The PDK used here is ASAP7 with modified .lib files: the timing, capacitance and power values were changed, while the .lef, .gds and wire RC files are unchanged. All results below are for the modified .lib, and differ from what the original PDK gives.

File: src/rtl/fetch_unit_pkg.sv
// Shared definitions for the instruction fetch unit and its decoder consumer.
// Holds RV32I 5-bit major opcodes (inst[6:2]), func3/func7 values and the
// fetch FSM state encoding.
package fetch_unit_pkg;

  // Major opcodes, inst[6:2]
  localparam logic [4:0] OpcodeOp     = 5'b01100;
  localparam logic [4:0] OpcodeOpImm  = 5'b00100;
  localparam logic [4:0] OpcodeLoad   = 5'b00000;
  localparam logic [4:0] OpcodeStore  = 5'b01000;
  localparam logic [4:0] OpcodeLui    = 5'b01101;
  localparam logic [4:0] OpcodeJal    = 5'b11011;
  localparam logic [4:0] OpcodeJalr   = 5'b11001;
  localparam logic [4:0] OpcodeBranch = 5'b11000;

  // func3 values for OP / OP_IMM
  localparam logic [2:0] Func3AddSub = 3'b000;
  localparam logic [2:0] Func3Sll    = 3'b001;
  localparam logic [2:0] Func3Slt    = 3'b010;
  localparam logic [2:0] Func3Sltu   = 3'b011;
  localparam logic [2:0] Func3Xor    = 3'b100;
  localparam logic [2:0] Func3SrlSra = 3'b101;
  localparam logic [2:0] Func3Or     = 3'b110;
  localparam logic [2:0] Func3And    = 3'b111;

  // func7 values: base encoding and the SUB/SRA alternate
  localparam logic [6:0] Func7Base = 7'b0000000;
  localparam logic [6:0] Func7Alt  = 7'b0100000;

  typedef enum logic [2:0] {
    StIdle  = 3'd0,
    StReq   = 3'd1,
    StWait  = 3'd2,
    StHold  = 3'd3,
    StDrain = 3'd4
  } fetch_state_e;

endpackage

File: src/rtl/fetch_unit.sv
// Instruction fetch unit: keeps the PC, issues one word fetch at a time to
// instruction memory and hands each returned word, with its PC and decode
// field slices, to the decoder over a valid/ready handshake. Redirects load a
// new PC; a fetch already in flight at that point is drained and dropped.
//
// Ports:
//   clk, rst                     clock, synchronous active-high reset
//   imem_req_valid/ready/addr    fetch request channel (word-aligned address)
//   imem_rsp_valid/data          fetch response, one per accepted request
//   inst_valid/ready             instruction handshake to the decoder
//   inst, inst_pc                registered instruction word and its PC
//   opcode, func3, func7         slices of inst
//   illegal                      inst[1:0] != 2'b11 (forwarded, not acted on)
//   redirect_valid/pc            taken branch/jump target (bits [1:0] ignored)
module fetch_unit
  import fetch_unit_pkg::*;
#(
  parameter logic [31:0] RESET_PC = 32'h0000_0000
) (
  input  logic        clk,
  input  logic        rst,
  output logic        imem_req_valid,
  input  logic        imem_req_ready,
  output logic [31:0] imem_req_addr,
  input  logic        imem_rsp_valid,
  input  logic [31:0] imem_rsp_data,
  output logic        inst_valid,
  input  logic        inst_ready,
  output logic [31:0] inst,
  output logic [31:0] inst_pc,
  output logic [4:0]  opcode,
  output logic [2:0]  func3,
  output logic [6:0]  func7,
  output logic        illegal,
  input  logic        redirect_valid,
  input  logic [31:0] redirect_pc
);

  fetch_state_e state_q, state_d;
  logic [31:0]  pc_q, pc_d;
  logic [31:0]  inst_q, inst_d;
  logic [31:0]  inst_pc_q, inst_pc_d;

  logic unused_redirect_lsb;
  assign unused_redirect_lsb = ^redirect_pc[1:0];

  always_comb begin
    state_d   = state_q;
    pc_d      = pc_q;
    inst_d    = inst_q;
    inst_pc_d = inst_pc_q;

    if (redirect_valid) begin
      // Redirect wins over every other event; any response seen now is stale.
      pc_d = {redirect_pc[31:2], 2'b00};
      unique case (state_q)
        StIdle:  state_d = StReq;
        StReq:   state_d = imem_req_ready ? StDrain : StReq;
        StWait:  state_d = imem_rsp_valid ? StReq : StDrain;
        StHold:  state_d = StReq;
        StDrain: state_d = imem_rsp_valid ? StReq : StDrain;
        default: state_d = StIdle;
      endcase
    end else begin
      unique case (state_q)
        StIdle: state_d = StReq;
        StReq: begin
          if (imem_req_ready) state_d = StWait;
        end
        StWait: begin
          if (imem_rsp_valid) begin
            inst_d    = imem_rsp_data;
            inst_pc_d = pc_q;
            state_d   = StHold;
          end
        end
        StHold: begin
          if (inst_ready) begin
            pc_d    = pc_q + 32'd4;
            state_d = StReq;
          end
        end
        StDrain: begin
          if (imem_rsp_valid) state_d = StReq;
        end
        default: state_d = StIdle;
      endcase
    end
  end

  always_ff @(posedge clk) begin
    if (rst) begin
      state_q   <= StIdle;
      pc_q      <= RESET_PC;
      inst_q    <= 32'h0;
      inst_pc_q <= 32'h0;
    end else begin
      state_q   <= state_d;
      pc_q      <= pc_d;
      inst_q    <= inst_d;
      inst_pc_q <= inst_pc_d;
    end
  end

  // All outputs are decoded from registered state only.
  assign imem_req_valid = (state_q == StReq);
  assign imem_req_addr  = pc_q;
  assign inst_valid     = (state_q == StHold);
  assign inst           = inst_q;
  assign inst_pc        = inst_pc_q;
  assign opcode         = inst_q[6:2];
  assign func3          = inst_q[14:12];
  assign func7          = inst_q[31:25];
  assign illegal        = (inst_q[1:0] != 2'b11);

endmodule

File: config.mk
export PLATFORM = asap7
export DESIGN_NAME = fetch_unit
export DESIGN_NICKNAME = d
export VERILOG_FILES = /design/src/rtl/fetch_unit_pkg.sv /design/src/rtl/fetch_unit.sv
export SDC_FILE = /design/constraint.sdc
export NUM_CORES = 1
export LEC_CHECK = 0
export BC_NLDM_LIB_FILES = /design/modified/asap7sc7p5t_AO_RVT_FF_nldm_211120.lib /design/modified/asap7sc7p5t_INVBUF_RVT_FF_nldm_220122.lib /design/modified/asap7sc7p5t_OA_RVT_FF_nldm_211120.lib /design/modified/asap7sc7p5t_SIMPLE_RVT_FF_nldm_211120.lib /design/modified/asap7sc7p5t_SEQ_RVT_FF_nldm_220123.lib
export BUFFER_PORTS_ARGS = -buffer_cell BUFx2_ASAP7_75t_R
export CAP_MARGIN = 15
export CORE_UTILIZATION = 35
export CORNER = BC
export DETAILED_ROUTE_END_ITERATION = 8
export GPL_TIMING_DRIVEN = 0
export MAX_ROUTING_LAYER = M5
export SLEW_MARGIN = 20
export SYNTH_ARGS = -nofsm -noshare
export SYNTH_HDL_FRONTEND = slang
export SYNTH_SLANG_ARGS = --single-unit
File: constraint.sdc
# times in ps, capacitances in fF
create_clock -name clk -period 280 [get_ports clk]
set_input_delay 14 -clock clk [delete_from_list [all_inputs] [get_ports clk]]
set_output_delay 14 -clock clk [all_outputs]
set_load 1 [all_outputs]
File: asap7_excerpts/config.mk
# Excerpt of asap7/config.mk
# The design's config.mk overrides what is set with ?=.
export DONT_USE_CELLS          = *x1p*_ASAP7* *xp*_ASAP7*
export DONT_USE_CELLS          += SDF* ICG*
export PLACE_DENSITY ?= 0.60
export MIN_ROUTING_LAYER       ?= M2
export MIN_CLK_ROUTING_LAYER   ?= M4
export MAX_ROUTING_LAYER       ?= M7
File: asap7_excerpts/tech.lef
# Excerpt of asap7/lef/asap7_tech_1x_201209.lef
LAYER M1
  TYPE ROUTING ;
  DIRECTION VERTICAL ;
  PITCH 0.036 ;
  WIDTH 0.018 ;
END M1
LAYER M2
  TYPE ROUTING ;
  DIRECTION HORIZONTAL ;
  WIDTH 0.018 ;
  PITCH 0.045 0.036 ;
END M2
LAYER M3
  TYPE ROUTING ;
  DIRECTION VERTICAL ;
  PITCH 0.036 ;
  WIDTH 0.018 ;
END M3
LAYER M4
  TYPE ROUTING ;
  DIRECTION HORIZONTAL ;
  PITCH 0.048 ;
  WIDTH 0.024 ;
END M4
LAYER M5
  TYPE ROUTING ;
  DIRECTION VERTICAL ;
  PITCH 0.048 ;
  WIDTH 0.024 ;
END M5
LAYER M6
  TYPE ROUTING ;
  DIRECTION HORIZONTAL ;
  PITCH 0.064 ;
  WIDTH 0.032 ;
END M6
LAYER M7
  TYPE ROUTING ;
  DIRECTION VERTICAL ;
  PITCH 0.064 ;
  WIDTH 0.032 ;
  TYPE ROUTING ;
  DIRECTION VERTICAL ;
END M7
# Excerpt of asap7/lef/asap7sc7p5t_28_R_1x_220121a.lef
SITE asap7sc7p5t
  CLASS CORE ;
  SIZE 0.054 BY 0.270 ;
END asap7sc7p5t
File: asap7_excerpts/setRC.tcl
# Excerpt of asap7/setRC.tcl
# kohm/um and fF/um, for estimates until the routed wires are extracted.
set_layer_rc -layer M2 -resistance 4.62311E-02 -capacitance 1.84542E-01
set_layer_rc -layer M3 -resistance 3.63251E-02 -capacitance 1.53955E-01
set_layer_rc -layer M4 -resistance 2.03083E-02 -capacitance 1.89434E-01
set_layer_rc -layer M5 -resistance 1.93005E-02 -capacitance 1.71593E-01
set_layer_rc -layer M6 -resistance 1.18619E-02 -capacitance 1.76146E-01
set_layer_rc -layer M7 -resistance 1.25311E-02 -capacitance 1.47030E-01
set_wire_rc -signal -resistance 3.23151E-02 -capacitance 1.73323E-01
set_wire_rc -clock -resistance 5.13971E-02 -capacitance 1.44549E-01
File: asap7_excerpts/modified/cells.lib
/* modified .lib (not the original values) */
/* Excerpt of the modified library that the flow read. Cells: for some kinds of gate, the type with
   the most total area after synthesis of the first run. Some cells of the worst setup path after
   layout of the first run are included. Delay tables are given for some arcs of that path, cut to
   the rows and columns near its slews and loads. The other tables are samples, cut to their first
   index points. All files have the units and conditions of the first. Everything else is left out.
   */
/* /design/modified/asap7sc7p5t_AO_RVT_FF_nldm_211120.lib (modified) */
library (asap7sc7p5t_AO_RVT_FF_nldm_211120) {
  delay_model : table_lookup;
  capacitive_load_unit (1,ff);
  leakage_power_unit : "1pW";
  time_unit : "1ps";
  voltage_unit : "1V";
  nom_voltage : 0.77;
  lu_table_template (delay_template_7x7_x1) {
    variable_1 : input_net_transition;
    variable_2 : total_output_net_capacitance;
  }
  cell (AO21x1_ASAP7_75t_R) {
    area : 0.08748;
    leakage_power () {
      value : 49.2091;
    }
    pin (Y) {
      direction : output;
      function : "(A1 * A2) + (B)";
      max_capacitance : 46.08;
      timing () {
        related_pin : "A1";
        timing_sense : positive_unate;
        timing_type : combinational;
        cell_rise (delay_template_7x7_x1) {
          index_1 ("5, 10, 20");
          index_2 ("0.72, 1.44");
          values ( \
            "13.0438, 15.4501", \
            "13.9726, 16.3828", \
            "15.5103, 17.9647" \
          );
        }
      }
    }
    pin (A1) {
      direction : input;
      capacitance : 0.576607;
    }
    pin (A2) {
      direction : input;
      capacitance : 0.589781;
    }
    pin (B) {
      direction : input;
      capacitance : 0.590051;
    }
  }
}
/* /design/modified/asap7sc7p5t_INVBUF_RVT_FF_nldm_220122.lib (modified) */
library (asap7sc7p5t_INVBUF_RVT_FF_nldm_211120) {
  lu_table_template (delay_template_7x7_x1) {
    variable_1 : input_net_transition;
    variable_2 : total_output_net_capacitance;
  }
  cell (BUFx2_ASAP7_75t_R) {
    area : 0.0729;
    leakage_power () {
      value : 46.9684;
    }
    pin (Y) {
      direction : output;
      function : "A";
      max_capacitance : 92.16;
    }
    pin (A) {
      direction : input;
      capacitance : 0.738614;
    }
  }
  cell (BUFx3_ASAP7_75t_R) {
    area : 0.08748;
    pin (Y) {
      direction : output;
      function : "A";
      max_capacitance : 92.16;
      timing () {
        related_pin : "A";
        timing_sense : positive_unate;
        timing_type : combinational;
        cell_fall (delay_template_7x7_x1) {
          index_1 ("5, 10");
          index_2 ("2.88, 5.76, 11.52, 23.04");
          values ( \
            "12.545, 15.0169, 19.3828, 27.6422", \
            "14.0147, 16.4805, 20.8481, 29.1199" \
          );
        }
      }
    }
    pin (A) {
      direction : input;
      capacitance : 0.887697;
    }
  }
  cell (INVx1_ASAP7_75t_R) {
    area : 0.04374;
    leakage_power () {
      value : 23.4837;
    }
    pin (Y) {
      direction : output;
      function : "!A";
      max_capacitance : 46.08;
      timing () {
        related_pin : "A";
        timing_sense : negative_unate;
        timing_type : combinational;
        cell_rise (delay_template_7x7_x1) {
          index_1 ("5, 10");
          index_2 ("0.72, 1.44, 2.88");
          values ( \
            "5.19954, 7.1766, 11.048", \
            "6.6792, 8.86013, 12.7141" \
          );
        }
      }
    }
    pin (A) {
      direction : input;
      capacitance : 0.875156;
    }
  }
}
/* /design/modified/asap7sc7p5t_OA_RVT_FF_nldm_211120.lib (modified) */
library (asap7sc7p5t_OA_RVT_FF_nldm_211120) {
  lu_table_template (delay_template_7x7_x1) {
    variable_1 : input_net_transition;
    variable_2 : total_output_net_capacitance;
  }
  power_lut_template (power_template_7x7_x1) {
    variable_1 : input_transition_time;
    variable_2 : total_output_net_capacitance;
  }
  cell (OA211x2_ASAP7_75t_R) {
    area : 0.11664;
    leakage_power () {
      value : 50.5402;
    }
    pin (Y) {
      direction : output;
      function : "(A1 * B * C) + (A2 * B * C)";
      max_capacitance : 92.16;
      timing () {
        related_pin : "A2";
        timing_sense : positive_unate;
        timing_type : combinational;
        cell_fall (delay_template_7x7_x1) {
          index_1 ("10, 20");
          index_2 ("1.44, 2.88");
          values ( \
            "30.1536, 33.7198", \
            "34.0694, 37.636" \
          );
        }
      }
      internal_power () {
        related_pin : "C";
        when : "(!A1 * A2 * B)";
        rise_power (power_template_7x7_x1) {
          index_1 ("5, 10, 20");
          index_2 ("1.44, 2.88, 5.76");
          values ( \
            "0.290245, 0.297833, 0.309511", \
            "0.287554, 0.294884, 0.306664", \
            "0.284213, 0.290406, 0.294018" \
          );
        }
      }
    }
    pin (A1) {
      direction : input;
      capacitance : 0.541166;
    }
    pin (A2) {
      direction : input;
      capacitance : 0.570419;
    }
    pin (B) {
      direction : input;
      capacitance : 0.437017;
    }
    pin (C) {
      direction : input;
      capacitance : 0.447261;
    }
  }
  cell (OA21x2_ASAP7_75t_R) {
    area : 0.10206;
    pin (Y) {
      direction : output;
      function : "(A1 * B) + (A2 * B)";
      max_capacitance : 92.16;
      timing () {
        related_pin : "A2";
        timing_sense : positive_unate;
        timing_type : combinational;
        cell_fall (delay_template_7x7_x1) {
          index_1 ("5, 10, 20");
          index_2 ("1.44, 2.88");
          values ( \
            "21.6202, 24.801", \
            "23.4085, 26.524", \
            "27.2484, 30.379" \
          );
        }
      }
    }
    pin (A1) {
      direction : input;
      capacitance : 0.618357;
    }
    pin (A2) {
      direction : input;
      capacitance : 0.64849;
    }
    pin (B) {
      direction : input;
      capacitance : 0.636321;
    }
  }
}
/* /design/modified/asap7sc7p5t_SIMPLE_RVT_FF_nldm_211120.lib (modified) */
library (asap7sc7p5t_SIMPLE_RVT_FF_nldm_250407) {
  lu_table_template (delay_template_7x7) {
    variable_1 : input_net_transition;
    variable_2 : total_output_net_capacitance;
  }
  power_lut_template (power_template_7x7) {
    variable_1 : input_transition_time;
    variable_2 : total_output_net_capacitance;
  }
  cell (AND2x2_ASAP7_75t_R) {
    area : 0.08748;
    cell_leakage_power : 73.1116;
    leakage_power () {
      value : 73.1116;
    }
    pin (Y) {
      direction : output;
      function : "(A * B)";
      max_capacitance : 92.16;
      timing () {
        related_pin : "A";
        timing_sense : positive_unate;
        timing_type : combinational;
        cell_rise (delay_template_7x7) {
          index_1 ("5, 10, 20");
          index_2 ("1.44, 2.88, 5.76");
          values ( \
            "11.5812, 13.5643, 16.9851", \
            "12.3543, 14.3354, 17.7517", \
            "13.7338, 15.7255, 19.1519" \
          );
        }
      }
    }
    pin (A) {
      direction : input;
      capacitance : 0.531595;
    }
    pin (B) {
      direction : input;
      capacitance : 0.54239;
    }
  }
  cell (NAND2x1_ASAP7_75t_R) {
    area : 0.08748;
    cell_leakage_power : 32.13;
    leakage_power () {
      value : 32.13;
    }
    pin (Y) {
      direction : output;
      function : "(!A) + (!B)";
      max_capacitance : 46.08;
      timing () {
        related_pin : "A";
        timing_sense : negative_unate;
        timing_type : combinational;
        cell_rise (delay_template_7x7) {
          index_1 ("5, 10");
          index_2 ("0.72, 1.44, 2.88");
          values ( \
            "7.67739, 9.65963, 13.5128", \
            "9.30004, 11.2941, 15.1735" \
          );
        }
      }
      internal_power () {
        related_pin : "B";
        rise_power (power_template_7x7) {
          index_1 ("5, 10, 20");
          index_2 ("0.72, 1.44");
          values ( \
            "0.240863, 0.263341", \
            "0.219681, 0.239183", \
            "0.212193, 0.223859" \
          );
        }
      }
    }
    pin (A) {
      direction : input;
      capacitance : 1.10056;
    }
    pin (B) {
      direction : input;
      capacitance : 1.10216;
    }
  }
  cell (NOR2x1_ASAP7_75t_R) {
    area : 0.08748;
    cell_leakage_power : 39.9094;
    leakage_power () {
      value : 39.9094;
    }
    pin (Y) {
      direction : output;
      function : "(!A * !B)";
      max_capacitance : 46.08;
      timing () {
        related_pin : "A";
        timing_sense : negative_unate;
        timing_type : combinational;
        cell_rise (delay_template_7x7) {
          index_1 ("5, 10");
          index_2 ("0.72, 1.44");
          values ( \
            "7.75681, 9.91643", \
            "9.1501, 11.3786" \
          );
        }
      }
    }
    pin (A) {
      direction : input;
      capacitance : 1.20928;
    }
    pin (B) {
      direction : input;
      capacitance : 1.22565;
    }
  }
  cell (OR2x2_ASAP7_75t_R) {
    area : 0.08748;
    pin (Y) {
      direction : output;
      function : "(A) + (B)";
      max_capacitance : 92.16;
      timing () {
        related_pin : "B";
        timing_sense : positive_unate;
        timing_type : combinational;
        cell_fall (delay_template_7x7) {
          index_1 ("20, 40");
          index_2 ("1.44, 2.88");
          values ( \
            "21.5747, 24.1101", \
            "26.37, 28.9979" \
          );
        }
      }
    }
    pin (A) {
      direction : input;
      capacitance : 0.637272;
    }
    pin (B) {
      direction : input;
      capacitance : 0.634967;
    }
  }
  cell (OR4x1_ASAP7_75t_R) {
    area : 0.10206;
    cell_leakage_power : 61.4611;
    leakage_power () {
      value : 61.4611;
    }
    pin (Y) {
      direction : output;
      function : "(A) + (B) + (C) + (D)";
      max_capacitance : 46.08;
      timing () {
        related_pin : "C";
        timing_sense : positive_unate;
        timing_type : combinational;
        cell_fall (delay_template_7x7) {
          index_1 ("5, 10, 20");
          index_2 ("1.44, 2.88");
          values ( \
            "29.0091, 33.9017", \
            "29.9244, 34.8225", \
            "31.7584, 36.6568" \
          );
        }
      }
    }
    pin (A) {
      direction : input;
      capacitance : 0.729192;
    }
    pin (B) {
      direction : input;
      capacitance : 0.681146;
    }
    pin (C) {
      direction : input;
      capacitance : 0.679691;
    }
    pin (D) {
      direction : input;
      capacitance : 0.699792;
    }
  }
  cell (OR5x1_ASAP7_75t_R) {
    area : 0.11664;
    pin (Y) {
      direction : output;
      function : "(A) + (B) + (C) + (D) + (E)";
      max_capacitance : 46.08;
      timing () {
        related_pin : "D";
        timing_sense : positive_unate;
        timing_type : combinational;
        cell_fall (delay_template_7x7) {
          index_1 ("20, 40, 80");
          index_2 ("2.88, 5.76");
          values ( \
            "43.5963, 52.4417", \
            "46.5575, 55.411", \
            "50.8293, 59.9142" \
          );
        }
      }
    }
    pin (A) {
      direction : input;
      capacitance : 0.629747;
    }
    pin (B) {
      direction : input;
      capacitance : 0.579951;
    }
    pin (C) {
      direction : input;
      capacitance : 0.577726;
    }
    pin (D) {
      direction : input;
      capacitance : 0.578177;
    }
    pin (E) {
      direction : input;
      capacitance : 0.62343;
    }
  }
  cell (TIELOx1_ASAP7_75t_R) {
    area : 0.04374;
    cell_leakage_power : 0.842978;
    leakage_power () {
      value : 0.842978;
    }
    pin (L) {
      direction : output;
      function : "0";
    }
  }
  cell (XNOR2x2_ASAP7_75t_R) {
    area : 0.16038;
    cell_leakage_power : 142.016;
    leakage_power () {
      value : 142.016;
    }
    pin (Y) {
      direction : output;
      function : "(A * B) + (!A * !B)";
      max_capacitance : 92.16;
      timing () {
        related_pin : "A";
        timing_sense : non_unate;
        timing_type : combinational;
        cell_rise (delay_template_7x7) {
          index_1 ("5, 10, 20");
          index_2 ("1.44, 2.88");
          values ( \
            "16.3809, 18.1721", \
            "17.2937, 19.0892", \
            "18.8912, 20.6844" \
          );
        }
      }
    }
    pin (A) {
      direction : input;
      capacitance : 0.963194;
    }
    pin (B) {
      direction : input;
      capacitance : 0.902763;
    }
  }
}
/* /design/modified/asap7sc7p5t_SEQ_RVT_FF_nldm_220123.lib (modified) */
library (asap7sc7p5t_SEQ_RVT_FF_nldm_220123) {
  lu_table_template (delay_template_7x7) {
    variable_1 : input_net_transition;
    variable_2 : total_output_net_capacitance;
  }
  power_lut_template (passive_power_template_7x1) {
    variable_1 : input_transition_time;
  }
  cell (DFFHQNx1_ASAP7_75t_R) {
    area : 0.2916;
    leakage_power () {
      value : 125.079;
    }
    pin (QN) {
      direction : output;
      function : "IQN";
      max_capacitance : 46.08;
      timing () {
        related_pin : "CLK";
        timing_sense : non_unate;
        timing_type : rising_edge;
        cell_fall (delay_template_7x7) {
          index_1 ("5, 10, 20");
          index_2 ("1.44, 2.88, 5.76");
          values ( \
            "27.5575, 32.0054, 38.8276", \
            "28.7342, 33.1831, 40.0046", \
            "30.8255, 35.2698, 42.0934" \
          );
        }
      }
    }
    pin (CLK) {
      direction : input;
      capacitance : 0.53245;
      internal_power () {
        when : "(!D * !QN)";
        fall_power (passive_power_template_7x1) {
          index_1 ("5, 10");
          values ( \
            "0.788333, 0.78197" \
          );
        }
      }
    }
    pin (D) {
      direction : input;
      capacitance : 0.633777;
    }
    ff (IQN,IQNN) {
      clocked_on : "CLK";
      next_state : "!D";
    }
  }
}
(results with the modified .lib)
# Use of the excerpt's cells after synthesis of the first run
[synth_cells_by_type] lib_cell="DFFHQNx1" count=95 area_um2=27.702
[synth_cells_by_type] lib_cell="OA211x2" count=77 area_um2=8.981
[synth_cells_by_type] lib_cell="NAND2x1" count=71 area_um2=6.211
[synth_cells_by_type] lib_cell="INVx1" count=106 area_um2=4.636
[synth_cells_by_type] lib_cell="BUFx2" count=58 area_um2=4.228
[synth_cells_by_type] lib_cell="OR4x1" count=19 area_um2=1.939
[synth_cells_by_type] lib_cell="OA21x2" count=18 area_um2=1.837
[synth_cells_by_type] lib_cell="AND2x2" count=15 area_um2=1.312
[synth_cells_by_type] lib_cell="AO21x1" count=15 area_um2=1.312
[synth_cells_by_type] lib_cell="OR5x1" count=11 area_um2=1.283
[synth_cells_by_type] lib_cell="NOR2x1" count=11 area_um2=0.962
[synth_cells_by_type] lib_cell="XNOR2x2" count=6 area_um2=0.962
[synth_cells_by_type] lib_cell="OR2x2" count=10 area_um2=0.875
[synth_cells_by_type] lib_cell="BUFx3" count=1 area_um2=0.087
[synth_cells_by_type] lib_cell="TIELOx1" count=1 area_um2=0.044
[synth_cells_by_type] lib_cell="types not in the excerpt (16)" count=73 area_um2=8.019
[synth_cells_by_type] lib_cell="total" count=587 area_um2=70.392

# Worst setup path after layout of the first run, arc by arc
# Extracted parasitics: loads include the wires, and delays are computed at the effective capacitance, not at the whole load.
[layout_launch] path_type="register to register" launch_clk_at_ps=46.0
[layout_path_arcs] lib_cell="DFFHQNx1" arc="CLK to QN" edge_in_out="rise to fall" wire_delay_in_ps=0.0 in_slew_ps=19.1 fanout=5 output_load_fF=4.75 cell_delay_ps=39.2 out_arrival_ps=85.2
[layout_path_arcs] lib_cell="OR5x1" arc="D to Y" edge_in_out="fall to fall" wire_delay_in_ps=0.6 in_slew_ps=27.5 fanout=5 output_load_fF=5.35 cell_delay_ps=51.8 out_arrival_ps=137.6
[layout_path_arcs] lib_cell="OR2x2" arc="B to Y" edge_in_out="fall to fall" wire_delay_in_ps=0.9 in_slew_ps=38.0 fanout=1 output_load_fF=0.90 cell_delay_ps=24.9 out_arrival_ps=163.4
[layout_path_arcs] lib_cell="BUFx3" arc="A to Y" edge_in_out="fall to fall" wire_delay_in_ps=0.0 in_slew_ps=7.8 fanout=9 output_load_fF=7.56 cell_delay_ps=16.4 out_arrival_ps=179.9
[layout_path_arcs] lib_cell="OR4x1" arc="C to Y" edge_in_out="fall to fall" wire_delay_in_ps=1.3 in_slew_ps=16.1 fanout=2 output_load_fF=1.96 cell_delay_ps=32.8 out_arrival_ps=214.0
[layout_path_arcs] lib_cell="OA211x2" arc="A2 to Y" edge_in_out="fall to fall" wire_delay_in_ps=0.1 in_slew_ps=17.7 fanout=1 output_load_fF=1.00 cell_delay_ps=32.1 out_arrival_ps=246.1
[layout_path_arcs] lib_cell="OA21x2" arc="A2 to Y" edge_in_out="fall to fall" wire_delay_in_ps=0.1 in_slew_ps=12.9 fanout=1 output_load_fF=0.74 cell_delay_ps=23.0 out_arrival_ps=269.2
[layout_path_end] t_arrival_ps=269.3 t_required_ps=324.7 slack_ps=55.5

(results with the modified .lib)
==> results of run 1 <==
cell families after synthesis:
family                 synth area share [%]
buffers and inverters                  12.7
AND/OR/NAND/NOR                        23.2
XOR/XNOR                               1.37
other                                0.0621
flip-flops                             39.4
AO/OA/AOI/OAI                          23.3
tightest hold or removal path, stage by stage:
cell     delay (ps)
BUFx2            10
INVx1             7
OAI21x1           8
AO32x1           18
metrics by stage:
stage                     setup WS, ps  area [um^2]  hold WS (ps)  utilization, %  power [mW]
after global placement            58.2         86.5          30.8            43.5       0.772
after global routing              52.2         92.3         0.492            46.5        1.11
after floorplan                   68.1         70.5          19.1               -       0.707
final                             55.5         92.3          1.81            46.5        1.08
after CTS                         57.6         92.1         0.100            46.4        1.08
after detailed placement          56.2         86.5          31.9            43.5       0.773
what timing repair did:
| item | CTS | global route |
|---|---|---|
| resized for setup | 0 | 0 |
| hold buffers | 59 | 3 |
| endpoints found under the hold margin | 52 | 3 |
cell type report:
cell class                 instances  share of cell area (%)
sequential                        95                    30.0
clock buffer                      11                    1.15
tap                              104                    3.29
tie                                4                   0.190
timing repair buffer             239                    18.9
clock inverter                     4                   0.284
inverter                         106                    5.02
buffer                            59                    4.68
multi-input combinational        326                    36.5
state kept, by name, indices dropped and copies added (netlist names):
| name | count |
|---|---|
| imem_req_addr | 30 |
| inst | 32 |
| inst_pc | 30 |
| state_q | 3 |
cell usage after synthesis, drive strengths merged:
cell and number:
AOI211 2, OAI21 10, AO221 1, INV 106, OR4 22, DFFHQN 95
AOI22 2, OR5 11, OR3 20, AO21 15, OA21 18, OAI22 1
OA211 77, NOR2 11, AND2 15, OR2 10, AO22 2, AO32 6
NAND2 71, XNOR2 6, BUF 59, AND4 4, OA33 1, TIELO 1
AND3 10, AOI21 9, NOR3 2
power by group through the flow:
| stage | registers, mW | clock network (mW) | logic (mW) |
|---|---|---|---|
| 6_report | 0.588 | 0.304 | 0.188 |
| 5_1_grt | 0.589 | 0.324 | 0.196 |
| 3_3_place_gp | 0.609 | 0 | 0.162 |
| 2_1_floorplan | 0.607 | 0 | 0.100 |
| 3_5_place_dp | 0.609 | 0 | 0.163 |
| 4_1_cts | 0.588 | 0.309 | 0.187 |
worst max-delay path by stage:
| stage | start | to | slack (ps) | depth (start not counted) |
|---|---|---|---|---|
| after floorplan | imem_req_addr[10] | imem_req_addr[27] | 68 | 5 |
| after global placement | imem_req_addr[11] | imem_req_addr[27] | 58 | 5 |
| after detailed placement | imem_req_addr[5] | imem_req_addr[20] | 56 | 6 |
| after CTS | imem_req_addr[5] | imem_req_addr[20] | 58 | 6 |
| after global routing | imem_req_addr[5] | imem_req_addr[20] | 52 | 6 |
| final | imem_req_addr[5] | imem_req_addr[20] | 55 | 6 |
layer usage:
| layer | track usage (%) | vias to the layer above | routed length, um |
|---|---|---|---|
| M2 | 20.7 | 3245 | 816 |
| M1 | - | 2461 | - |
| M4 | 2.50 | 102 | 187 |
| M6 | - | 0 | 0 |
| M3 | 17.7 | 418 | 902 |
| M7 | - | - | 0 |
| M5 | 3.15 | 0 | 87 |
==> flow_summary.toml, run 1 <==
[pwr]
pwr-share-seq_pct = 54.5
comb_power_share_pct = 17.4
power.internal_mw = 0.801
p_leak_nw = 38.1
ir_worst_vdd_mv = 2.95
clkPwrFrac_pct = 28.1
powerDensity_nw_per_um2 = 11700
switchingPower_mw = 0.279
switching_share_pct = 25.8

[synth]
ys_top_cells_by_area = "DFFHQNx1 (39%), OA211x2 (13%), NAND2x1 (8.8%)"
synth_top_area_share_pct = 39.4
ys_seq_elements = 95
synth.avg_cell_area_um2 = 0.120
yosysWarnings = 1
yosysSeqAreaShare_pct = 39.4
synth.largest_area_cell = "DFFHQNx1"
syn_inst = 587
synth_cell_types = 31
netlist_area_um2 = 70.4

[status]
status = "finished clean"

[cells_and_area]
final_cells = 948
multi_input_area_um2 = 33.7
nFillCells = 1144
drive_gt1_share_pct = 52.7
nets = 910
area_growth_pct = 31.1
final_cell_mix = "BUFx2 (299), INVx1 (106), DFFHQNx1 (95)"
antennaDiodeCount = 0
layout_commonest_cell = "BUFx2"
register_area_um2 = 27.7

[floorplan]
core-area_um2 = 199
ios = 184
die_area_um2 = 262
die_w_um = 16.2
num_rows = 52
die_h_um = 16.2
initial_core_util_pct = 35.4

[sta]
worst_pin_slew_ps = 58.3
post-route-min-period_ps = 225
hold_viol = 0
finalSetupViolCount = 0
grt_setup_unrepaired = "false"
fmax_mhz = 4450
maxSlewHeadroom_pct = 81.8
fin_setup_tns_ps = 0
skew_ps = 3.14
post-route-period-util_pct = 80.2
slew_violations = 0

[clocking]
cts.sinks = 95
cts_tree = "done"
numCtsBuffers = 9
clkTransAtPathRegs_ps = 19
htreeDepth = 3
clk_latency_ps = 47
cts_root_buf = "BUFx4"
cts_setup_buffers = 0
clk_path_buf_depth = 2

[placement]
dpl.hpwl_um = 1530
dp.cells = 871
port_buffers = 177
gp_congestion = 0.615

[worst_setup_path]
crit_chain = "OR5x1, OR2x2, BUFx3, OR4x1, OA211x2, OA21x2"
cp_num_buf_inv = 1
critical_path_arrival_ps = 269
slowest_stage = "OR5x1"
rr_startpoint = "imem_req_addr[5]"
slowest_delay_ps = 52
start_kind = "flip-flop"
ff2ff_path_depth = 6
crit_fanout = 9
regToRegSetupSlack_ps = 55
critPathTopFamily = "simple AND/OR/NAND/NOR gates"
endpoint_kind = "flip-flop"
cp.required_ps = 325
r2r-end = "imem_req_addr[20]"
path_class = "reg2reg"

[grt]
grt_max_degree = 15
grt_usage_pct = 11.7
grt_remaining_overflow = 0
grt_pass1_wl_um = 3020
grt_pass1_vias = 5996

[drt]
routed_via_density = 6.57
wl_per_cell_um = 2.10
totalWireLength_um = 1990
drtIter0Drc = 128
first_pass_iters = 4
vias = 6226
ant_nets = 0
drc = 0

[worst_hold_path]
min_to = "imem_req_addr[30]"
min_path_cells = 4
worstHoldStart = "redirect_pc[30]"
min_path_type = "in2reg"

[job]
drv_cap = 0
Note: power is estimated with default switching activity, not from simulation.
==> inputs of run 2 (changes only) <==
==> constraint.sdc (replaced) <==
# times in ps, capacitances in fF
create_clock -name clk -period 190 [get_ports clk]
set_input_delay 9.5 -clock clk [delete_from_list [all_inputs] [get_ports clk]]
set_output_delay 9.5 -clock clk [all_outputs]
set_load 1 [all_outputs]
(results with the modified .lib)
==> flow_summary.toml, run 2 (synthesized netlist as in run 1, its figures left out) <==
[status]
status = "complete, but fails checks"
violations = "negative setup slack"

[sta]
maxSlewHeadroom_pct = 84.6
hold_viol = 0
grt_setup_unrepaired = "true"
post-route-period-util_pct = 111
setup_ws_ps = -21.5
finalSetupViolCount = 20
worst_pin_slew_ps = 49.4
skew_ps = 3.96
slew_violations = 0
fmax_mhz = 4730
post-route-min-period_ps = 211

[pwr]
ir_worst_vdd_mv = 4.98
comb_power_share_pct = 17.8
p_leak_nw = 42.6
powerDensity_nw_per_um2 = 18400
power.internal_mw = 1.38
switching_share_pct = 24.3
clkPwrFrac_pct = 35.1
switchingPower_mw = 0.445
pwr-share-seq_pct = 47.2

[drt]
drc = 0
routed_via_density = 6.37
wl_per_cell_um = 2.00
vias = 6501
drtIter0Drc = 152
totalWireLength_um = 2040
ant_nets = 0
first_pass_iters = 4

[worst_setup_path]
crit_chain = "OR5x1, OR4x2, OR4x1, OR3x1, OA211x2"
critical_path_arrival_ps = 255
slowest_delay_ps = 44
crit_fanout = 5
slowest_stage = "OR5x1"
cp.required_ps = 234
start_kind = "flip-flop"
endpoint_kind = "flip-flop"
path_class = "reg2reg"

[grt]
grt_remaining_overflow = 0
grt_pass1_wl_um = 3160
grt_max_degree = 17
m3_usage_pct = 18.1
grt_usage_pct = 12.1
grt_pass1_vias = 6334
gr-usage-m4_pct = 2.82
busiest_layer = "M2"
grt_util_m2_pct = 21.7

[floorplan]
die_h_um = 16.2
core-area_um2 = 199
die_w_um = 16.2
initial_core_util_pct = 35.4
num_rows = 52
ios = 184
die_area_um2 = 262

[placement]
dpl.hpwl_um = 1510
gp_congestion = 0.624
port_buffers = 177
post-place-ws_ps = -30.2

[clocking]
numCtsBuffers = 9
cts_tree = "done"
cts.sinks = 95
clkTransAtPathRegs_ps = 21
clk_latency_ps = 47
htreeDepth = 3
clk_path_buf_depth = 2
cts_root_buf = "BUFx4"

[cells_and_area]
utilization_pct = 50.0
layout_commonest_cell = "BUFx2"
drive_gt1_share_pct = 58.0
nets = 981
area_growth_pct = 41.2
final_cell_mix = "BUFx2 (332), INVx1 (106), DFFHQNx1 (86)"
largest_register_ffs = 32
antennaDiodeCount = 0

[worst_hold_path]
min_path_type = "in2reg"

[job]
drv_cap = 0
## run 2: path summary, 6_finish.rpt
| check | cells after the start | from | slack [ps] | end |
|---|---|---|---|---|
| worst max-delay path | 5 | imem_req_addr[13] | -21 | imem_req_addr[27] |
| worst min-delay path | 3 | redirect_pc[27] | 2 | imem_req_addr[27] |
| worst max register to register | 5 | imem_req_addr[13] | -21 | imem_req_addr[27] |
| worst min register to register | 1 | imem_req_addr[28] | 40 | imem_req_addr[28] |
## run 2: worst max-delay path: cells and delay by family, from the launching register on
kind / cells / cell delay, ps
compound gates: 1 / 32
flops: 1 / 36
simple gates: 4 / 139
## run 2: stage by stage
| stage | TNS, ps | hold slack (ps) | cells | cell area [um^2] | total power, mW |
|---|---|---|---|---|---|
| floorplan | -95.0 | 14.6 | 590 | 70.6 | 1.04 |
| global placement | -950 | 26.3 | 871 | 86.6 | 1.14 |
| detailed placement | -971 | 27.0 | 871 | 86.6 | 1.14 |
| CTS | -185 | 0.0153 | 1009 | 98.3 | 1.82 |
| global route | -247 | 0.481 | 1020 | 99.4 | 1.87 |
| finish | -192 | 1.62 | 1020 | 99.4 | 1.83 |
## run 2: cell type report
cell class | count | area, um^2
clock buffer | 11 | 1.79
buffer | 57 | 4.29
sequential | 95 | 27.8
tie | 4 | 0.175
tap | 104 | 3.03
timing repair buffer | 312 | 23.3
multi-input combinational | 326 | 34.0
fill | 1096 | 99.3
clock inverter | 5 | 0.335
inverter | 106 | 4.64
## run 2: routing by layer
layer  up-vias  wire length (um)
M1        2603                 -
M2        3402               829
M3         408               929
M4          88               198
M5           0                80
M6           0                 0
M7           -                 0
## run 2: what timing repair did
action,CTS,global route
setup buffers,19,11
resized for setup,14,7
hold buffers,103,2
gates cloned,0,0
setup endpoints to repair,83,75
hold endpoints to repair,60,2
pin swaps,16,8
## run 2: power by group through the flow
stage	Combinational (mW)	Sequential, mW	Clock [mW]
floorplan	0.148	0.895	0
global placement	0.240	0.898	0
detailed placement	0.241	0.898	0
CTS	0.315	0.864	0.645
global route	0.339	0.864	0.666
finish	0.325	0.863	0.642
==> inputs of run 3 (changes only) <==
--- a/config.mk
+++ b/config.mk
@@ -8,6 +8,8 @@
 export BC_NLDM_LIB_FILES = /design/modified/asap7sc7p5t_AO_RVT_FF_nldm_211120.lib /design/modified/asap7sc7p5t_INVBUF_RVT_FF_nldm_220122.lib /design/modified/asap7sc7p5t_OA_RVT_FF_nldm_211120.lib /design/modified/asap7sc7p5t_SIMPLE_RVT_FF_nldm_211120.lib /design/modified/asap7sc7p5t_SEQ_RVT_FF_nldm_220123.lib
 export BUFFER_PORTS_ARGS = -buffer_cell BUFx2_ASAP7_75t_R
 export CAP_MARGIN = 15
+export CORE_ASPECT_RATIO = 0.75
+export CORE_MARGIN = 1
 export CORE_UTILIZATION = 35
 export CORNER = BC
 export DETAILED_ROUTE_END_ITERATION = 8
(results with the modified .lib)
==> flow_summary.toml, run 3 (synthesized netlist as in run 1, its figures left out) <==
[status]
status = "complete, but fails checks"
violations = "negative setup slack"

[clocking]
cts_root_buf = "BUFx4"
clk_latency_ps = 47
numCtsBuffers = 9
cts.sinks = 95
cts_tree = "done"
clkTransAtPathRegs_ps = 21
htreeDepth = 3
clk_path_buf_depth = 2

[floorplan]
ios = 184
core-area_um2 = 198
num_rows = 45
die_h_um = 14.3
die_area_um2 = 262
initial_core_util_pct = 35.5
die_w_um = 18.4

[worst_setup_path]
startpoint = "imem_req_addr[10]"
rr_startpoint = "imem_req_addr[10]"
crit_fanout = 5
start_kind = "flip-flop"
critPathTopFamily = "simple AND/OR/NAND/NOR gates"
critical_path_arrival_ps = 252
slowest_stage = "OR4x2"
endpoint_kind = "flip-flop"
path_class = "reg2reg"
cp.required_ps = 235
slowest_delay_ps = 41
crit_chain = "OR5x1, OR4x2, OR4x1, OA211x2, OA21x2"
cp_num_buf_inv = 0

[sta]
slew_violations = 0
hold_viol = 0
grt_setup_unrepaired = "true"
maxSlewHeadroom_pct = 84.9
skew_ps = 3.38
post-route-period-util_pct = 109
finalSetupViolCount = 18
post-route-min-period_ps = 207
fin_setup_tns_ps = -153
fmax_mhz = 4830
setup_ws_ps = -17.0
worst_pin_slew_ps = 48.2

[grt]
gr-usage-m4_pct = 2.45
busiest_layer = "M2"
grt_remaining_overflow = 0
grt_max_degree = 17
m3_usage_pct = 17.2
grt_usage_pct = 12.1
grt_util_m2_pct = 22.6
grt_pass1_vias = 6388
grt_pass1_wl_um = 3170

[cells_and_area]
area_growth_pct = 40.8
design_area_um2 = 99.1
final_cell_mix = "BUFx2 (335), INVx1 (106), DFFHQNx1 (86)"
antennaDiodeCount = 0
utilization_pct = 50.0
nets = 986
layout_commonest_cell = "BUFx2"
drive_gt1_share_pct = 58.2
largest_register_ffs = 32

[placement]
dpl.hpwl_um = 1520
place_area_um2 = 86.2
port_buffers = 177
gp_congestion = 0.634

[pwr]
power.internal_mw = 1.31
clkPwrFrac_pct = 32.3
comb_power_share_pct = 18.6
switchingPower_mw = 0.449
pwr-share-seq_pct = 49.1
ir_worst_vdd_mv = 8.04
powerDensity_nw_per_um2 = 17700
p_leak_nw = 42.7
fin_total_pwr_mw = 1.76
switching_share_pct = 25.6

[job]
drv_cap = 0

[drt]
totalWireLength_um = 2070
routed_via_density = 6.67
drc = 0
wl_per_cell_um = 2.05
ant_nets = 0
first_pass_iters = 4
vias = 6743
drtIter0Drc = 120

[worst_hold_path]
min_path_type = "in2reg"
worstHoldStart = "redirect_pc[4]"
-- run 3: cell types whose count changed in the layout (fill, tap and decap cells not counted), sizes merged --
cell  before  now
BUF      380  385
-- run 3: what timing repair did --
item                                    CTS  global route
gates resized for setup                  12            13
endpoints found under the setup margin   83            72
pin swaps                                22            11
hold buffers                            108             1
hold endpoints to repair                 61             1
setup buffers                            21             9
-- run 3: final cells by class --
cell class	count	area, um^2
Inverter	106	4.64
Clock inverter	5	0.394
Multi-Input combinational cell	326	34.0
Sequential cell	95	27.8
Timing Repair Buffer	316	23.6
Buffer	58	4.43
Fill cell	1061	99.0
Clock buffer	11	1.43
Tap cell	90	2.62
Tie cell	4	0.175
-- run 3: path summary, 6_finish.rpt --
check | to | slack, ps | cells after the start
setup / recovery | imem_req_addr[20] | -17 | 5
hold / removal | imem_req_addr[4] | 2 | 3
setup reg to reg | imem_req_addr[20] | -17 | 5
hold reg to reg | imem_req_addr[28] | 40 | 1
-- run 3: power by group through the flow --
stage               Clock, mW  Combinational [mW]  Sequential (mW)
global placement            0               0.238            0.898
finish                  0.567               0.326            0.863
detailed placement          0               0.240            0.898
global route            0.590               0.339            0.864
floorplan                   0               0.148            0.895
CTS                     0.569               0.317            0.864
-- run 3: tightest hold or removal path: stages --
cell and delay, ps:
BUFx2 10, BUFx2 12, OA211x2 27
-- run 3: metal layers --
layer	vias to the layer above	wire length, um
M3	480	933
M7	-	0
M2	3536	864
M6	0	0
M4	114	176
M1	2613	-
M5	0	100
-- run 3: metrics by stage --
step	std cells	worst slack [ps]	hold slack, ps
2_1_floorplan	590	-21.5	14.6
3_3_place_gp	857	-30.4	26.6
3_5_place_dp	857	-32.0	27.0
4_1_cts	1001	-17.4	0.391
5_1_grt	1011	-20.3	0.192
6_report	1011	-17.0	1.62
